`config.mk`:
```
export PLATFORM = asap7
export DESIGN_NAME = spmv_network_pack
export DESIGN_NICKNAME = d
export VERILOG_FILES = /design/src/rtl/spmv_pkg.sv /design/src/rtl/spmv_pair_reg.sv /design/src/rtl/spmv_network_pack.sv
export SDC_FILE = /design/constraint.sdc
export NUM_CORES = 1
export LEC_CHECK = 0
export BUFFER_PORTS_ARGS = -buffer_cell BUFx2_ASAP7_75t_R
export CORE_MARGIN = 1
export CORE_UTILIZATION = 60
export CORNER = TC
export CTS_CLUSTER_DIAMETER = 50
export DETAILED_ROUTE_END_ITERATION = 10
export PLACE_DENSITY = 0.95
export SLEW_MARGIN = 20
export SYNTH_ARGS = -nofsm -noshare
export SYNTH_HDL_FRONTEND = slang
export SYNTH_SLANG_ARGS = --single-unit
```
`constraint.sdc`:
```
# times in ps, capacitances in fF
create_clock -name clk -period 490 [get_ports clk]
set_clock_uncertainty 10 [all_clocks]
set_input_delay 24.5 -clock clk [delete_from_list [all_inputs] [get_ports clk]]
set_output_delay 24.5 -clock clk [all_outputs]
set_load 5 [all_outputs]
```
`src/rtl/spmv_pkg.sv`:
```
// Shared types and default widths for the SpMV network pack/op stages.
package spmv_pkg;

  localparam int unsigned SPMV_IN_WIDTH  = 32;
  localparam int unsigned SPMV_ID_WIDTH  = 8;
  localparam int unsigned SPMV_CNT_WIDTH = 32;

  typedef enum logic {
    EMPTY = 1'b0,
    HALF  = 1'b1
  } pack_state_t;

endpackage

```
`src/rtl/spmv_pair_reg.sv`:
```
// Output pair register: loads a new (a, b) pair when free, otherwise holds
// stable; clears lane valids on a handshake with nothing new to load.
module spmv_pair_reg #(
  parameter int unsigned IN_WIDTH = 32,
  parameter int unsigned ID_WIDTH = 8
) (
  input  logic                clk,
  input  logic                rst,
  input  logic                load,
  input  logic [ID_WIDTH-1:0] a_id,
  input  logic [IN_WIDTH-1:0] a_val,
  input  logic [ID_WIDTH-1:0] b_id,
  input  logic [IN_WIDTH-1:0] b_val,
  input  logic                b_valid,
  input  logic                out_ready,
  output logic [ID_WIDTH-1:0] out_a_id,
  output logic [IN_WIDTH-1:0] out_a_val,
  output logic                out_a_valid,
  output logic [ID_WIDTH-1:0] out_b_id,
  output logic [IN_WIDTH-1:0] out_b_val,
  output logic                out_b_valid,
  output logic                out_free,
  output logic                fire
);

  logic out_occ;

  assign out_occ  = out_a_valid || out_b_valid;
  assign out_free = !out_occ || out_ready;
  assign fire     = out_occ && out_ready;

  always_ff @(posedge clk) begin
    if (rst) begin
      out_a_id    <= '0;
      out_a_val   <= '0;
      out_a_valid <= 1'b0;
      out_b_id    <= '0;
      out_b_val   <= '0;
      out_b_valid <= 1'b0;
    end else if (out_free) begin
      if (load) begin
        out_a_id    <= a_id;
        out_a_val   <= a_val;
        out_a_valid <= 1'b1;
        out_b_id    <= b_id;
        out_b_val   <= b_val;
        out_b_valid <= b_valid;
      end else begin
        out_a_valid <= 1'b0;
        out_b_valid <= 1'b0;
      end
    end
  end

endmodule

```
`src/rtl/spmv_network_pack.sv`:
```
// Packs a single-element (id, val) stream into (a, b) lane pairs for the
// first spmv_network_op stage; odd tails leave with lane b invalid.
module spmv_network_pack
  import spmv_pkg::*;
#(
  parameter int unsigned IN_WIDTH  = SPMV_IN_WIDTH,
  parameter int unsigned ID_WIDTH  = SPMV_ID_WIDTH,
  parameter int unsigned CNT_WIDTH = SPMV_CNT_WIDTH
) (
  input  logic                 clk,
  input  logic                 rst,
  input  logic [ID_WIDTH-1:0]  s_id,
  input  logic [IN_WIDTH-1:0]  s_val,
  input  logic                 s_last,
  input  logic                 s_valid,
  output logic                 s_ready,
  input  logic                 flush,
  output logic [ID_WIDTH-1:0]  out_a_id,
  output logic [IN_WIDTH-1:0]  out_a_val,
  output logic                 out_a_valid,
  output logic [ID_WIDTH-1:0]  out_b_id,
  output logic [IN_WIDTH-1:0]  out_b_val,
  output logic                 out_b_valid,
  input  logic                 out_ready,
  output logic [CNT_WIDTH-1:0] pair_count
);

  pack_state_t         state;
  logic [ID_WIDTH-1:0] hold_id;
  logic [IN_WIDTH-1:0] hold_val;
  logic                pend_flush;

  logic                out_free;
  logic                fire;
  logic                accept;
  logic                load;
  logic [ID_WIDTH-1:0] ld_a_id;
  logic [IN_WIDTH-1:0] ld_a_val;
  logic [ID_WIDTH-1:0] ld_b_id;
  logic [IN_WIDTH-1:0] ld_b_val;
  logic                ld_b_valid;
  logic                flush_go;

  assign s_ready  = !rst && out_free;
  assign accept   = s_valid && s_ready;
  // A held flush only fires on a cycle with no accept; an accept pairs instead.
  assign flush_go = !accept && (flush || pend_flush) && out_free;

  always_comb begin
    load       = 1'b0;
    ld_a_id    = hold_id;
    ld_a_val   = hold_val;
    ld_b_id    = s_id;
    ld_b_val   = s_val;
    ld_b_valid = 1'b1;
    case (state)
      EMPTY: begin
        // Accepting with flush in EMPTY sends the element out alone, like s_last.
        if (accept && (s_last || flush)) begin
          load       = 1'b1;
          ld_a_id    = s_id;
          ld_a_val   = s_val;
          ld_b_id    = '0;
          ld_b_val   = '0;
          ld_b_valid = 1'b0;
        end
      end
      HALF: begin
        if (accept) begin
          load = 1'b1;
        end else if (flush_go) begin
          load       = 1'b1;
          ld_b_id    = '0;
          ld_b_val   = '0;
          ld_b_valid = 1'b0;
        end
      end
      default: load = 1'b0;
    endcase
  end

  always_ff @(posedge clk) begin
    if (rst) begin
      state      <= EMPTY;
      hold_id    <= '0;
      hold_val   <= '0;
      pend_flush <= 1'b0;
      pair_count <= '0;
    end else begin
      if (fire) begin
        pair_count <= pair_count + 1'b1;
      end
      case (state)
        EMPTY: begin
          if (accept && !s_last && !flush) begin
            hold_id  <= s_id;
            hold_val <= s_val;
            state    <= HALF;
          end
        end
        HALF: begin
          if (accept || flush_go) begin
            hold_id    <= '0;
            hold_val   <= '0;
            pend_flush <= 1'b0;
            state      <= EMPTY;
          end else if (flush) begin
            pend_flush <= 1'b1;
          end
        end
        default: state <= EMPTY;
      endcase
    end
  end

  spmv_pair_reg #(
    .IN_WIDTH(IN_WIDTH),
    .ID_WIDTH(ID_WIDTH)
  ) u_pair_reg (
    .clk        (clk),
    .rst        (rst),
    .load       (load),
    .a_id       (ld_a_id),
    .a_val      (ld_a_val),
    .b_id       (ld_b_id),
    .b_val      (ld_b_val),
    .b_valid    (ld_b_valid),
    .out_ready  (out_ready),
    .out_a_id   (out_a_id),
    .out_a_val  (out_a_val),
    .out_a_valid(out_a_valid),
    .out_b_id   (out_b_id),
    .out_b_val  (out_b_val),
    .out_b_valid(out_b_valid),
    .out_free   (out_free),
    .fire       (fire)
  );

endmodule
```
==> metrics.yaml, run 1 <==
grt_pass1_vias: 7661
cts-root-buf: "BUFx4"
synthesis.nets: 842
track_usage_pct: 11.8
clockBufferDepth: 2
worstMarginPinSlew_ps: 263
crit_required_ps: 541
hold_path_class: "in -> reg"
fp.dieH_um: 15.2
timing.fmax_mhz: 2390
cts_sinks: 156
crit_path_start: "state"
syn-instance-count: 796
netSwitchingFraction_pct: 24.3
synth_seq_cells: 156
grt_pass1_wl_um: 3600
max-cap-violations: 0
hold_start: "out_ready"
viasPerCell: 7.13
synth_top_flop_cell: "DFFHQNx1"
drtAntennaViolNets: 0
synth-simple-area-share_pct: 22.3
hold_depth: 5
tns_ps: 0
crit_arrival_ps: 471
relSlewSlack_pct: 17.9
drt_iter0_drc: 216
cellLeakagePower_uw: 0.124
cts_buffers: 17
drc_errors: 0
ir_drop_mv: 2.64
ff2ff_path_depth: 6
synth_warnings: 1
start_util_pct: 61.5
wl_per_cell_um: 1.99
ys_seq_area_share_pct: 43.3
hold_viol_final: 0
die_x_um: 15.2
synth_compound_area_share_pct: 22.7
p_per_area_mw_per_mm2: 6930
synth.area.top_cells: "DFFHQNx1 43%, AOI211x1 6.5%, AO22x1 5.0%"
path_class: "reg -> reg"
cts_max_level: 4
period_minus_slack_ps: 419
tritoncts: "built"
num_antenna_cells: 0
pwr-share-seq_pct: 45.0
period_share_pct: 85.6
row_count: 48
holdWs_ps: 4.69
synth_xor_area_share_pct: 2.46
drv_slew: 0
min_to: "u_pair_reg.out_a_valid"
first_pass_iters: 3
ys_types: 27
crit_fanout: 41
rr_endpoint: "u_pair_reg.out_a_val[26]"
dieArea_sq_um: 232
netlist.area_leader.share_pct: 43.3
ios: 161
vias: 8025
clk_pin_slew_worst_paths_ps: 16
grt_max_degree: 90
dpl.hpwl_um: 1420
worst_setup_path_end_kind: "register"
drive_above_1_share_pct: 45.1
place_congestion: 0.571
rsz0062_at_grt: "false"
synthTopCellsByCount: "156 x DFFHQNx1, 119 x INVx1, 59 x AND2x2"
routed_wl_um: 2240
ff2ff_setup_slack_ps: 71
io_buffers: 160
grt_overflow: 0
finalSetupViolations: 0
area_delta_synth_final_pct: 22.5
core-area_sq_um: 171
syn_area_sq_um: 105
combinationalPowerShare_pct: 11.9
syn_avg_cell_area_sq_um: 0.132
internal_power_uw: 676
yosysTopAreaCell: "DFFHQNx1"
yosysMostFrequentCell: "DFFHQNx1"
yosys.area_share.adder_pct: 0
r2r-start: "state"
synth_comb_area_leader: "compound AO/OA/AOI/OAI gates"
final_nets: 1065
startpoint_type: "register"
clkLatencyLatePin_ps: 84
async_flop_share_pct: 0
p_clk_share_pct: 43.1
p_sw_uw: 217
status: "finished clean"
[power by group through the flow]
| stage | clock [uW] | combinational, uW | sequential, uW |
|---|---|---|---|
| floorplan | 0 | 70.5 | 413 |
| global placement | 0 | 92.3 | 414 |
| detailed placement | 0 | 93.2 | 414 |
| CTS | 386 | 105 | 402 |
| global route | 398 | 110 | 402 |
| finish | 385 | 106 | 402 |
[cell families after synthesis]
group / Yosys count
compound gates: 186
xor+xnor: 16
buf+inv: 179
flops: 156
simple gates: 259
[per-layer routing]
metal	global-route usage (%)	vias up	routed length [um]
M3	24.0	554	1100
M4	3.95	106	259
M2	25.9	4251	787
M5	3.75	2	92
M6	0	0	0
M1	-	3112	-
M7	0	-	0
[final cells by class]
class / count / area, sq um
Clock buffer: 25 / 5.44
Clock inverter: 5 / 0.452
Fill cell: 711 / 42.0
Inverter: 120 / 5.28
Multi-Input combinational cell: 461 / 49.8
Sequential cell: 156 / 45.5
Tap cell: 96 / 2.80
Timing Repair Buffer: 263 / 19.4
[critical path, cell delays in order (launching register included)]
cell	delay, ps
DFFHQNx1	55
BUFx3	35
INVx1	23
OA211x2	51
OR3x1	109
OA211x2	87
AOI211x1	17
[state kept, by name, indices dropped and copies added, names as in the netlist]
name / flops
u_pair_reg.out_b_valid: 1
u_pair_reg.out_b_id: 8
pair_count: 32
u_pair_reg.out_a_val: 32
u_pair_reg.out_a_valid: 1
pend_flush: 1
u_pair_reg.out_b_val: 32
state: 1
u_pair_reg.out_a_id: 8
hold_val: 32
hold_id: 8
[worst max-delay path by stage]
stage                     slack, ps                  endpoint  cells past startpoint
after floorplan                 187            pair_count[21]                      6
after global placement           88    u_pair_reg.out_a_id[6]                      6
after detailed placement         88    u_pair_reg.out_a_id[6]                      6
after CTS                        75  u_pair_reg.out_a_val[26]                      6
after global routing             56  u_pair_reg.out_a_val[26]                      6
final                            71  u_pair_reg.out_a_val[26]                      6
[per-stage QoR]
step	total power (uW)	utilization (%)	setup WS, ps	cells	area [sq um]
3_5_place_dp	507	68.0	88.0	1004	116
6_report	893	75.4	70.8	1126	129
4_1_cts	893	75.4	75.2	1126	129
5_1_grt	910	75.4	56.4	1126	129
2_1_floorplan	483	-	187	796	105
3_3_place_gp	506	68.0	88.3	1004	116
[what timing repair did]
action                                 CTS  global route
hold buffers                            92             0
setup buffers                            0             0
gates resized for setup                  0             0
endpoints found under the hold margin  124             0
[layout by cell type, fill, tap and decap left out]
master    instances
AO21x2            1
BUFx10           20
NAND2x1          41
NOR3x1            1
BUFx2           254
INVx6             2
BUFx24            3
OR3x1            24
AND5x1            1
AND5x2            1
BUFx3            10
AOI21x1           2
AO22x1           40
AND3x1           53
OR4x1            18
AND4x1            3
AO21x1            4
AOI211x1         39
AND2x2           59
BUFx4             1
XNOR2x1           1
OR5x1             5
NOR2x1           44
XNOR2x2          15
OA211x2          44
OR2x2             9
DFFHQNx1        156
OAI21x1          14
OA21x2           42
INVx3             4
INVx1           119
(Power assumes the default switching activity.)
==> inputs of run 2 (changes only) <==
--- a/config.mk
+++ b/config.mk
@@ -5,12 +5,14 @@
 export SDC_FILE = /design/constraint.sdc
 export NUM_CORES = 1
 export LEC_CHECK = 0
+export ABC_AREA = 1
 export BUFFER_PORTS_ARGS = -buffer_cell BUFx2_ASAP7_75t_R
 export CORE_MARGIN = 1
 export CORE_UTILIZATION = 60
 export CORNER = TC
 export CTS_CLUSTER_DIAMETER = 50
 export DETAILED_ROUTE_END_ITERATION = 10
+export MAX_ROUTING_LAYER = M5
 export PLACE_DENSITY = 0.95
 export SLEW_MARGIN = 20
 export SYNTH_ARGS = -nofsm -noshare
==> run 2 against run 1 <==
  * Global-route usage grew 5.6 points
  * Register-to-register slack gained 20 ps
  * Count of clock-buffer cells in the layout shrank 3
  * Fmax grew 5.1%
  * Power grew 2.1%
  * Synthesized area grew 30%
  * Die area grew 26%
  * Design area grew 28%
  * Hold slack gained 2.8 ps
  * Via count grew 28%
  * Utilization shrank 1.9 points
  * Critical path type unchanged
  * Critical endpoint is now hold_val[12]
  * First-iteration DRC count grew 16%
==> metrics.yaml, run 2 <==
syn-instance-count: 1054  # +32%
vias: 10300  # +28%
async_flop_share_pct: 0  # unchanged
synthTopCellsByCount: "166 x INVx1, 156 x DFFHQNx1, 143 x AOI21x1"
ff2ff_path_depth: 11  # +5
postCtsSetupRepairBufs: 0  # unchanged
track_usage_pct: 17.4  # +5.6 points
area_delta_synth_final_pct: 20.2
max-cap-violations: 0  # unchanged
synth_xor_area_share_pct: 0  # -2.5 points
yosysTopAreaCell: "DFFHQNx1"
clockBufferDepth: 2  # unchanged
syn_area_sq_um: 137  # +30%
rr_endpoint: "hold_val[12]"
wl_per_cell_um: 2.13  # +6.9%
place_congestion: 0.652  # +14%
crit_fanout: 15  # -63%
p_per_area_mw_per_mm2: 5540  # -20%
core-area_sq_um: 224  # +31%
tns_ps: 0  # unchanged
drive_above_1_share_pct: 33.8  # -11 points
hold_path_class: "in -> reg"
ir_drop_mv: 3.28  # +24%
row_count: 55  # +15%
hold_viol_final: 0  # unchanged
ff2ff_setup_slack_ps: 91  # +20 ps
nFillCells: 848  # +19%
status: "finished clean"
dpl.cell_count: 1272  # +27%
relSlewSlack_pct: 33.0  # +15 points
drv_slew: 0  # unchanged
io_buffers: 160  # unchanged
startpoint_type: "register"
synthesis.nets: 1100  # +31%
combinationalPowerShare_pct: 17.3  # +5.4 points
clkLatencyLatePin_ps: 85  # about the same
r2r-start: "u_pair_reg.out_b_valid"
crit_path_start: "u_pair_reg.out_b_valid"
p_sw_uw: 278  # +28%
netSwitchingFraction_pct: 30.5  # +6.2 points
synth_top_flop_cell: "DFFHQNx1"
ctsHoldBuffers: 171  # +86%
grt_max_degree: 81  # -10%
die_x_um: 17.1  # +12%
routed_wl_um: 3140  # +40%
synth_compound_area_share_pct: 25.1  # +2.5 points
final_cell_mix: "330 x BUFx2, 165 x INVx1, 156 x DFFHQNx1"
num_antenna_cells: 0  # unchanged
timing.fmax_mhz: 2510  # +5.1%
ios: 161  # unchanged
cellLeakagePower_uw: 0.148  # +19%
viasPerCell: 6.99  # -1.9%
period_minus_slack_ps: 399  # -20.2 ps
grt_pass1_wl_um: 4980  # +38%
min_to: "pend_flush"
p_clk_share_pct: 39.0  # -4.1 points
path_class: "reg -> reg"
fp.dieH_um: 17.1  # +12%
drt_iter0_drc: 251  # +16%
clk_pin_slew_worst_paths_ps: 16  # about the same
fin_cells: 1475  # +31%
synth_warnings: 1  # unchanged
netlist.area_leader.share_pct: 33.3  # -10 points
worst_setup_path_end_kind: "register"
internal_power_uw: 633  # -6.3%
cts-root-buf: "BUFx4"
grt_pass1_vias: 9855  # +29%
ys_seq_area_share_pct: 33.3  # -10 points
synth-simple-area-share_pct: 30.5  # +8.2 points
drc_errors: 0  # unchanged
pwr-share-seq_pct: 43.8  # -1.2 points
yosysMostFrequentCell: "INVx1"
dpl.hpwl_um: 1920  # +35%
drtAntennaViolNets: 0  # unchanged
cts_max_level: 4  # unchanged
grt_overflow: 0  # unchanged
final_nets: 1398  # +31%
start_util_pct: 61.1  # -0.41 points
finalSetupViolations: 0  # unchanged
hold_depth: 5  # unchanged
dieArea_sq_um: 292  # +26%
cts_resized: 0  # unchanged
holdWs_ps: 7.52  # +2.83 ps
final_common_cell: "BUFx2"
finalPower_uw: 911  # +2.1%
synth_seq_cells: 156  # unchanged
first_pass_iters: 6  # +3
yosys.area_share.adder_pct: 0  # unchanged
tritoncts: "built"
crit_required_ps: 560  # +19 ps
synth.area.top_cells: "DFFHQNx1 33%, AOI21x1 12%, OAI21x1 12%"
hold_start: "flush"
syn_avg_cell_area_sq_um: 0.130  # -1.7%
rsz0062_at_grt: "false"
period_share_pct: 81.4  # -4.1 points
ys_types: 27  # unchanged
synth_comb_area_leader: "simple AND/OR/NAND/NOR gates"
final_util_pct: 73.5  # -1.9 points
crit_arrival_ps: 469  # -2 ps
cts_sinks: 156  # unchanged
worstMarginPinSlew_ps: 215  # -48.0 ps
cts_buffers: 17  # unchanged
==> run 2: cell types whose count changed after synthesis, moves of 35 or more <==
cell and delta:
AND3x1 -44, NAND2x1 +65, INVx1 +47, OA21x2 -38, AO22x1 -40, AOI21x1 +141, NAND3x1 +86, NAND2x2 +42
OA211x2 -41, AOI211x1 -37, AND2x2 -35, OAI21x1 +126
==> run 2: through the flow <==
stage                     cell area, sq um  worst slack [ps]
after CTS                              164               102
after global placement                 146               139
after detailed placement               146               133
after global routing                   164              79.2
final                                  164              91.0
after floorplan                        137               199
==> run 2: cell type report <==
class / count / area [sq um] / share of cell area [%]
inverters: 169 / 7.48 / 4.55
repair buffers: 348 / 26.0 / 15.8
clock buffers: 22 / 4.13 / 2.51
clock inverters: 10 / 1.97 / 1.20
well taps: 110 / 3.21 / 1.95
multi-input cells: 660 / 76.1 / 46.3
flip-flops and latches: 156 / 45.5 / 27.7
==> run 2: worst max-delay path by stage <==
stage | endpoint | slack, ps | cells past startpoint
after floorplan | u_pair_reg.out_a_id[7] | 199 | 8
after global placement | u_pair_reg.out_a_val[26] | 139 | 6
after detailed placement | pair_count[25] | 133 | 8
after CTS | hold_val[12] | 102 | 11
after global routing | hold_val[12] | 79 | 11
final | hold_val[12] | 91 | 11
==> run 2: kinds of logic (layout without fill, tap and decap cells) <==
family          count (synthesis)  count (layout)
compound gates                295             295
buf+inv                       238             549
flops                         156             156
simple gates                  365             365
==> run 2: per-layer routing <==
metal	wire (um)	track usage, %	vias to the layer above
M1	-	-	3946
M2	947	27.3	5499
M3	1710	30.0	732
M4	361	3.90	131
M5	117	3.32	0
M6	0	-	0
M7	0	-	-
==> run 2: power by group through the flow <==
| stage | Combinational (uW) | Sequential, uW | Clock [uW] |
|---|---|---|---|
| global placement | 129 | 412 | 0 |
| detailed placement | 131 | 412 | 0 |
| finish | 157 | 399 | 355 |
| global route | 163 | 399 | 366 |
| floorplan | 104 | 412 | 0 |
| CTS | 154 | 399 | 352 |
==> run 2: worst max-delay path, stage by stage, from the launching register on <==
cell and delay [ps]:
DFFHQNx1 71, AOI21x1 37, NOR2x2 24, NAND2x2 26, INVx3 13, NAND2x2 15, NOR2x2 54, BUFx6f 57
NAND2x2 18, BUFx2 22, AOI21x1 10, BUFx2 26
==> inputs of run 3 (changes only) <==
--- a/config.mk
+++ b/config.mk
@@ -8,12 +8,12 @@
 export ABC_AREA = 1
 export BUFFER_PORTS_ARGS = -buffer_cell BUFx2_ASAP7_75t_R
 export CORE_MARGIN = 1
-export CORE_UTILIZATION = 60
+export CORE_UTILIZATION = 58
 export CORNER = TC
 export CTS_CLUSTER_DIAMETER = 50
 export DETAILED_ROUTE_END_ITERATION = 10
 export MAX_ROUTING_LAYER = M5
-export PLACE_DENSITY = 0.95
+export PLACE_DENSITY = 0.92
 export SLEW_MARGIN = 20
 export SYNTH_ARGS = -nofsm -noshare
 export SYNTH_HDL_FRONTEND = slang
==> constraint.sdc (replaced) <==
# times in ps, capacitances in fF
create_clock -name clk -period 400 [get_ports clk]
set_clock_uncertainty 10 [all_clocks]
set_input_delay 20 -clock clk [delete_from_list [all_inputs] [get_ports clk]]
set_output_delay 20 -clock clk [all_outputs]
set_load 5 [all_outputs]
==> run 3 against run 2 <==
  * Via count is 0.89% lower
  * Non-clock buffer count is 6 higher
  * The run now ends with setup timing unresolved
  * Largest power group is now clock
  * Design area is 0.92% higher
  * Hold slack worse by 4.4 ps
  * Count of clock-buffer cells in the layout stayed put
  * Register-to-register slack worse by 91 ps
  * Global-route usage is 1.1 points lower
  * Wire length is 2.5% lower
  * Critical endpoint is now u_pair_reg.out_a_id[3]
==> metrics.yaml, run 3 (synthesis gave the netlist of run 2 again) <==
max-cap-violations: 0  # unchanged
pwr-share-seq_pct: 41.3  # -2.5 points
ir_drop_mv: 3.66  # +12%
final_common_cell: "BUFx2"
relSlewSlack_pct: 25.3  # -7.6 points
rsz0062_at_grt: "false"
drive_above_1_share_pct: 34.0  # +0.24 points
r2r-start: "u_pair_reg.out_a_valid"
cts_buffers: 17  # unchanged
wl_per_cell_um: 2.06  # -2.9%
rr_endpoint: "u_pair_reg.out_a_id[3]"
track_usage_pct: 16.3  # -1.1 points
area_delta_synth_final_pct: 21.3
fin_cells: 1482  # +0.47%
period_share_pct: 100  # +19 points
drt_iter0_drc: 229  # -8.8%
ff2ff_path_depth: 8  # -3
fp.dieH_um: 17.4  # +1.5%
violations: "setup timing"
dr_wl_m4_um: 320  # -11%
die_x_um: 17.4  # +1.5%
min_to: "hold_id[0]"
cts-root-buf: "BUFx4"
place_ws_ps: 71.6  # -61.4 ps
grt_overflow: 0  # unchanged
worstMarginPinSlew_ps: 239  # +24.4 ps
core-area_sq_um: 231  # +3.3%
timing.fmax_mhz: 2500  # -0.37%
p_clk_share_pct: 42.2  # +3.2 points
worst_setup_path_end_kind: "register"
status: "finished, violations left"
viasPerCell: 6.89  # -1.4%
crit_fanout: 80  # +65
dpl.hpwl_um: 1900  # -0.85%
setup_slack_ps: -0.475  # -91.5 ps
clkLatencyLatePin_ps: 87  # +2 ps
period_minus_slack_ps: 400  # +1.46 ps
routed_wl_um: 3060  # -2.5%
combinationalPowerShare_pct: 16.6  # -0.7 points
start_util_pct: 59.2  # -1.9 points
dr.max_layer_used: "M5"
hold_depth: 6  # +1
cts_max_level: 4  # unchanged
io_buffers: 160  # unchanged
num_antenna_cells: 0  # unchanged
p_sw_uw: 341  # +23%
m3_wirelength_um: 1640  # -4.2%
dieArea_sq_um: 301  # +3.0%
tritoncts: "built"
crit_arrival_ps: 463  # -6 ps
cts_sinks: 156  # unchanged
netSwitchingFraction_pct: 28.8  # -1.7 points
finalSetupViolations: 1  # +1
final_nets: 1404  # +0.43%
dpl.cell_count: 1275  # +0.24%
row_count: 56  # +1.8%
path_class: "reg -> reg"
startpoint_type: "register"
grt_max_degree: 94  # +16%
p_per_area_mw_per_mm2: 7140  # +29%
hold_start: "s_last"
final_cell_mix: "336 x BUFx2, 165 x INVx1, 156 x DFFHQNx1"
dpl-instance-area_sq_um: 146  # +0.30%
drv_slew: 0  # unchanged
ios: 161  # unchanged
cellLeakagePower_uw: 0.151  # +2.0%
post-route-cell-area_sq_um: 166  # +0.92%
drtAntennaViolNets: 0  # unchanged
grt_pass1_vias: 10000  # +1.8%
ff2ff_setup_slack_ps: -0.5  # -91 ps
internal_power_uw: 844  # +33%
place_congestion: 0.657  # +0.80%
final_util_pct: 71.8  # -1.7 points
clockBufferDepth: 2  # unchanged
cts_resized: 0  # unchanged
first_pass_iters: 4  # -2
wirelength_m2_um: 1000  # +5.6%
vias: 10200  # -0.89%
hold_path_class: "in -> reg"
hold_viol_final: 0  # unchanged
clk_pin_slew_worst_paths_ps: 17  # about the same
drc_errors: 0  # unchanged
crit_required_ps: 463  # -97 ps
nFillCells: 915  # +7.9%
grt_pass1_wl_um: 4920  # -1.2%
-- run 3: cell types whose count changed in the layout (fill, tap and decap cells not counted), sizes merged --
cell	previous run	this run
BUF	370	376
CKINVDC	4	3
-- run 3: metrics by stage --
step	setup TNS (ps)	hold slack, ps	total power [uW]
floorplan	0	17.1	632
global placement	0	44.0	665
detailed placement	0	44.1	667
CTS	0	1.28	1180
global route	0	0.256	1200
finish	-0.475	3.08	1180
-- run 3: what timing repair did --
action,in CTS,in global routing
setup buffers,0,0
hold buffers,176,0
endpoints found under the hold margin,128,0
-- run 3: layout make-up --
cell class              count  area [sq um]  area share (%)
clock inverters             9          1.62           0.975
clock buffers              22          5.19            3.13
multi-input cells         660          76.1            45.9
repair buffers            354          26.7            16.1
well taps                 112          3.27            1.97
flip-flops and latches    156          45.5            27.4
inverters                 169          7.48            4.51
-- run 3: per-layer routing --
| layer | vias up | track usage, % |
|---|---|---|
| M4 | 118 | 3.83 |
| M1 | 3957 | - |
| M6 | 0 | - |
| M3 | 657 | 27.9 |
| M5 | 0 | 2.81 |
| M2 | 5484 | 25.8 |
| M7 | - | - |
-- run 3: how the worst max path moves through the flow --
stage	startpoint	to	slack, ps	cells after the start
after global placement	u_pair_reg.out_a_valid	u_pair_reg.out_a_val[26]	75	6
after floorplan	u_pair_reg.out_a_valid	u_pair_reg.out_a_id[7]	109	8
after global routing	u_pair_reg.out_a_valid	u_pair_reg.out_a_val[28]	17	8
after detailed placement	u_pair_reg.out_a_valid	u_pair_reg.out_a_val[26]	72	6
after CTS	u_pair_reg.out_a_valid	u_pair_reg.out_a_val[28]	37	8
final	u_pair_reg.out_a_valid	u_pair_reg.out_a_id[3]	-0.5	8
-- run 3: worst max-delay path, stage by stage (launching register included) --
cell and delay [ps]:
DFFHQNx1 73, AOI21x1 32, OR4x1 50, BUFx6f 52, OAI21x1 42, OAI21x1 17, BUFx2 25, AOI21x1 11
BUFx2 22
-- run 3: power by group through the flow --
stage | Clock (uW) | Sequential [uW] | Combinational [uW]
3_5_place_dp | 0 | 505 | 162
3_3_place_gp | 0 | 505 | 160
4_1_cts | 498 | 489 | 193
6_report | 500 | 489 | 196
2_1_floorplan | 0 | 504 | 128
5_1_grt | 513 | 489 | 203
